**src/rtl/branch_pkg.sv**
```systemverilog
// rtl/branch_pkg.sv - shared widths, funct3 codes and stage register layouts for the branch resolver
package branch_pkg;

    localparam int PHT_IDX_W = 6;

    localparam logic [2:0] F3_BEQ  = 3'b000;
    localparam logic [2:0] F3_BNE  = 3'b001;
    localparam logic [2:0] F3_BLT  = 3'b100;
    localparam logic [2:0] F3_BGE  = 3'b101;
    localparam logic [2:0] F3_BLTU = 3'b110;
    localparam logic [2:0] F3_BGEU = 3'b111;

    typedef struct packed {
        logic                 valid;
        logic                 is_branch;
        logic                 predict;
        logic [PHT_IDX_W-1:0] pht_idx;
        logic [31:0]          pc;
    } br_idex_t;

    typedef struct packed {
        logic                 valid;
        logic                 is_branch;
        logic                 predict;
        logic [PHT_IDX_W-1:0] pht_idx;
        logic [31:0]          pc;
        logic                 taken;
        logic [31:0]          target;
    } br_exmem_t;

endpackage

```
**src/rtl/branch_compare.sv**
```systemverilog
// rtl/branch_compare.sv - combinational conditional-branch outcome from operands and funct3
module branch_compare
    import branch_pkg::*;
(
    input  logic [31:0] rs1,
    input  logic [31:0] rs2,
    input  logic [2:0]  funct3,
    output logic        taken
);

    always_comb begin
        taken = 1'b0;
        case (funct3)
            F3_BEQ:  taken = (rs1 == rs2);
            F3_BNE:  taken = (rs1 != rs2);
            F3_BLT:  taken = ($signed(rs1) <  $signed(rs2));
            F3_BGE:  taken = ($signed(rs1) >= $signed(rs2));
            F3_BLTU: taken = (rs1 <  rs2);
            F3_BGEU: taken = (rs1 >= rs2);
            default: taken = 1'b0;
        endcase
    end

endmodule

```
**src/rtl/branch_resolver.sv**
```systemverilog
// rtl/branch_resolver.sv - ID/EX/MEM branch resolution, predictor update and redirect; BRANCH_STATS_EN adds counters
module branch_resolver
    import branch_pkg::*;
(
    input  logic                 clk_i,
    input  logic                 rst_i,
    input  logic                 stall_i,
    input  logic                 flush_i,
    input  logic                 id_valid,
    input  logic                 id_is_branch,
    input  logic                 id_predict_btaken,
    input  logic [PHT_IDX_W-1:0] id_pht_idx,
    input  logic [31:0]          id_q_pc,
    input  logic [31:0]          ex_rs1_data,
    input  logic [31:0]          ex_rs2_data,
    input  logic [2:0]           ex_funct3,
    input  logic [31:0]          ex_imm,
    output logic                 mem_q_is_branch,
    output logic                 mem_q_jump_taken,
    output logic [PHT_IDX_W-1:0] mem_q_pht_idx,
    output logic                 mem_mispredict,
    output logic [31:0]          mem_redirect_pc,
    output logic [31:0]          branch_count_o,
    output logic [31:0]          mispredict_count_o
);

    br_idex_t  ex_q;
    br_exmem_t mem_q;
    logic      ex_taken;
    logic      mem_fire;

    branch_compare u_compare (
        .rs1    (ex_rs1_data),
        .rs2    (ex_rs2_data),
        .funct3 (ex_funct3),
        .taken  (ex_taken)
    );

    assign mem_fire         = mem_q.valid & mem_q.is_branch & ~stall_i;
    assign mem_q_is_branch  = mem_fire;
    assign mem_q_jump_taken = mem_q.taken;
    assign mem_q_pht_idx    = mem_q.pht_idx;
    assign mem_mispredict   = mem_fire & (mem_q.taken != mem_q.predict);

    // An empty MEM slot reports 0 so the redirect bus is quiet after reset and bubbles.
    assign mem_redirect_pc  = !mem_q.valid ? 32'd0
                            : (mem_q.taken ? mem_q.target : mem_q.pc + 32'd4);

    // mem_mispredict already implies no stall; flush overrides stall.
    always_ff @(posedge clk_i) begin
        if (rst_i || flush_i || mem_mispredict) begin
            ex_q  <= '0;
            mem_q <= '0;
        end else if (!stall_i) begin
            ex_q.valid      <= id_valid;
            ex_q.is_branch  <= id_is_branch;
            ex_q.predict    <= id_predict_btaken;
            ex_q.pht_idx    <= id_pht_idx;
            ex_q.pc         <= id_q_pc;
            mem_q.valid     <= ex_q.valid;
            mem_q.is_branch <= ex_q.is_branch;
            mem_q.predict   <= ex_q.predict;
            mem_q.pht_idx   <= ex_q.pht_idx;
            mem_q.pc        <= ex_q.pc;
            mem_q.taken     <= ex_taken;
            mem_q.target    <= ex_q.pc + ex_imm;
        end
    end

`ifdef BRANCH_STATS_EN
    logic [31:0] branch_count;
    logic [31:0] mispredict_count;

    always_ff @(posedge clk_i) begin
        if (rst_i) begin
            branch_count     <= '0;
            mispredict_count <= '0;
        end else begin
            if (mem_fire)
                branch_count <= branch_count + 32'd1;
            if (mem_mispredict)
                mispredict_count <= mispredict_count + 32'd1;
        end
    end

    assign branch_count_o     = branch_count;
    assign mispredict_count_o = mispredict_count;
`else
    assign branch_count_o     = 32'd0;
    assign mispredict_count_o = 32'd0;
`endif

endmodule

```
**config.mk**
```make
export PLATFORM = asap7
export DESIGN_NAME = branch_resolver
export DESIGN_NICKNAME = d
export VERILOG_FILES = /design/src/rtl/branch_pkg.sv /design/src/rtl/branch_compare.sv /design/src/rtl/branch_resolver.sv
export SDC_FILE = /design/constraint.sdc
export NUM_CORES = 1
export LEC_CHECK = 0
export BUFFER_PORTS_ARGS = -buffer_cell BUFx4_ASAP7_75t_R
export CAP_MARGIN = 20
export CORE_ASPECT_RATIO = 1.4
export CORE_MARGIN = 1.5
export CORE_UTILIZATION = 45
export CORNER = BC
export DETAILED_ROUTE_END_ITERATION = 6
export MAX_ROUTING_LAYER = M5
export PLACE_DENSITY = 0.7
export SETUP_SLACK_MARGIN = 30.0
export SKIP_LAST_GASP = 1
export SYNTH_ARGS = -nofsm -noshare
export SYNTH_HDL_FRONTEND = slang
export SYNTH_SLANG_ARGS = --single-unit
```
**constraint.sdc**
```tcl
# times in ps, capacitances in fF
create_clock -name clk_i -period 630 [get_ports clk_i]
set_input_delay 0 -clock clk_i [delete_from_list [all_inputs] [get_ports clk_i]]
set_output_delay 0 -clock clk_i [all_outputs]
set_load 0.5 [all_outputs]
```
==> impl_metrics.ini <==
[synthesis]
ys_ff_latch = 115
synth_area_um2 = 134
syn_area_per_cell_um2 = 0.119
synthTopCellsByArea = DFFHQNx1 25%, OA211x2 10%, XNOR2x2 8.5%, BUFx2 6.3%, NAND2x1 6.0%
yosys.area.top_type = DFFHQNx1
yosysMostFrequentCell = OA211x2
ys_seq_area_share_pct = 25.1
synth_top_area_share_pct = 25.1
yosysWarnings = 1
synthCells = 1120
ys_types = 43
synth_flop_cell = DFFHQNx1
async_flop_share_pct = 0
yosys-top-cells-count = 118 x OA211x2, 116 x BUFx2, 115 x DFFHQNx1

[floorplanning]
die_width_um = 17.6
ios = 249
rows = 75
coreArea_um2 = 294
die_height_um = 23.4
die_area_um2 = 411
initial_core_util_pct = 45.5

[timing]
fin_crit_sh_pct = 71.7
finalHoldViolations = 0
timing.slew.headroom_pct = 27.1
min_period_ps = 452
setup_ws_ps = 178
finalMaxSlewViolations = 0
tightest_slew_ps = 233
tns_ps = 0
report.final.setup_viol = 0
fmax_mhz = 2210
fin_skew_ps = 3.48
rsz0062_at_grt = false

[power_and_ir_drop]
leakage_nw = 117
power_density_nw_per_um2 = 5150
ir_drop_uv = 2270

[setup_path]
rr_worst_depth = 12
critical_path.startpoint = mem_q[35]
rrSetupSlack_ps = 249
path_max_fanout = 6
worstSetupPathType = register to output pin
cp.depth = 9
path_delay_family = simple AND/OR/NAND/NOR gates
required_ps = 630
cp_slowest_cell = DFFHQNx1
r2r_end = mem_q_jump_taken
arrival_ps = 452
endpoint = mem_redirect_pc[31]
worst-path-buf-inv = 1
slowest_delay_ps = 51
worstPathCellList = OR5x1, OR5x1, OR5x1, OR4x2, OR4x2, OR4x2, OR3x1, AO221x2, BUFx4
crit_path_end_kind = output pin
start_kind = register
reg2reg_from = mem_q_jump_taken

[clock_network]
clk_pin_slew_ps = 11
cts_buffer_depth = 2
root_buffer = BUFx4
ctsResizeCount = 0
cts_inserted_buffers = 17
cts_max_level = 4
cts_tree = done
cts.sinks = 115
clk_latency_ps = 62

[global_route]
busiest_layer = M3
grt_max_degree = 104
first_global_vias = 10200
globalRouteOverflowTotal = 0
use_m3_pct = 19.0
grt_util_m4_pct = 3.67
grt_pass1_wl_mm = 4.82
track_usage_pct = 11.7
grt_util_m2_pct = 17.4

[routing]
drc = 0
wl_per_cell_um = 1.98
dr_total_vias = 10500
dr.pass1.iters = 4
via_per_inst = 6.72
first_iter_violations = 189
postRouteAntennaNets = 0
wirelength_mm = 3.11

[run_status]
outcome = completed

[place]
dpl.hpwl_mm = 2.43
dp_slack_ps = 243
dpl_cell_area_um2 = 152
gp_congestion = 0.624
io_buffers = 184

[cells_and_area]
drive_gt1_share_pct = 55.4
fin_nets = 1554
antenna_cells = 0
fin_area_um2 = 167
syn_to_final_growth_pct = 24.5

[hold_path]
hold_class = primary input to register

[flow_run]
drv_cap = 0
[sequential cells by signal, summed over array words and instances, names as in the netlist]
signal	cells
mem_q	67
ex_q	41
mem_q_pht_idx	6
mem_q_jump_taken	1
[routing by layer]
metal	vias up	part of all wire, %	routed length [um]
M1	4336	-	-
M2	5562	35	1100
M3	524	50	1560
M4	125	9.4	292
M5	0	5.1	160
M6	0	0	0
M7	-	0	0
[logic make-up after synthesis]
kind of cell	count (synthesis)	synth area share, %
AO/OA/AOI/OAI	295	26.1
XOR/XNOR	97	11.6
adder cells (fa/ha/maj)	33	3.29
buffers and inverters	225	9.89
flip-flops	115	25.1
other	1	0.0327
AND/OR/NAND/NOR	354	24.0
[where the power goes]
group,internal [mW],switching [mW],total [mW]
Combinational,0.139,0.0988,0.238
Sequential,0.290,0.00951,0.300
Clock,0.206,0.114,0.320
[placed cells by master, fill, tap and decap left out, types with 26 or more instances in the layout]
| cell type | n |
|---|---|
| NAND2x1 | 91 |
| OR2x2 | 58 |
| AO21x1 | 47 |
| OA211x2 | 118 |
| AND3x1 | 44 |
| XNOR2x2 | 71 |
| OA21x2 | 33 |
| DFFHQNx1 | 115 |
| AND2x2 | 71 |
| NOR2x1 | 37 |
| XOR2x2 | 26 |
| BUFx2 | 140 |
| BUFx4 | 185 |
| MAJx2 | 32 |
| TIELOx1 | 64 |
| INVx1 | 108 |
[worst reg2reg max path, stage delays in order (launching register included)]
cell      delay [ps]
DFFHQNx1          36
BUFx3             44
XNOR2x2           43
NOR2x1            16
NOR3x2            83
OA21x2            64
AND3x1            14
INVx1              7
AOI211x1           8
BUFx2             17
AO221x1           21
BUFx2             13
BUFx2             12
[per-stage QoR]
step                      power (mW)  hold slack (ps)  util (%)  std cells
after floorplan                0.478             9.89         -       1183
after global placement         0.524             27.9      51.5       1404
after detailed placement       0.526             27.9      51.5       1404
after CTS                      0.860         0.000527      56.6       1568
after global routing           0.881            0.125      56.6       1570
final                          0.858             2.87      56.6       1570
[how the worst min path moves through the flow]
stage	depth (start not counted)	from	to	slack [ps]
4_1_cts	5	id_q_pc[21]	ex_q[21]	0.0005
3_3_place_gp	2	id_pht_idx[5]	ex_q[37]	28
6_report	5	id_q_pc[21]	ex_q[21]	3
2_1_floorplan	2	rst_i	mem_q[22]	10
5_1_grt	5	id_q_pc[21]	ex_q[21]	0.1
3_5_place_dp	2	id_pht_idx[4]	ex_q[36]	28
[area by class of cell]
cell class	count	area, um2
well taps	150	4.37
repair buffers	323	29.0
fillers	1572	128
inverters	109	4.78
flip-flops and latches	115	33.5
tie cells	64	2.80
clock inverters	2	0.146
clock buffers	28	4.83
multi-input cells	779	87.0
[repair_timing]
action,in CTS,in global routing
setup buffers,0,0
endpoints found under the hold margin,55,2
hold buffers,134,2
No activity file was read; power rests on OpenSTA's default activity.
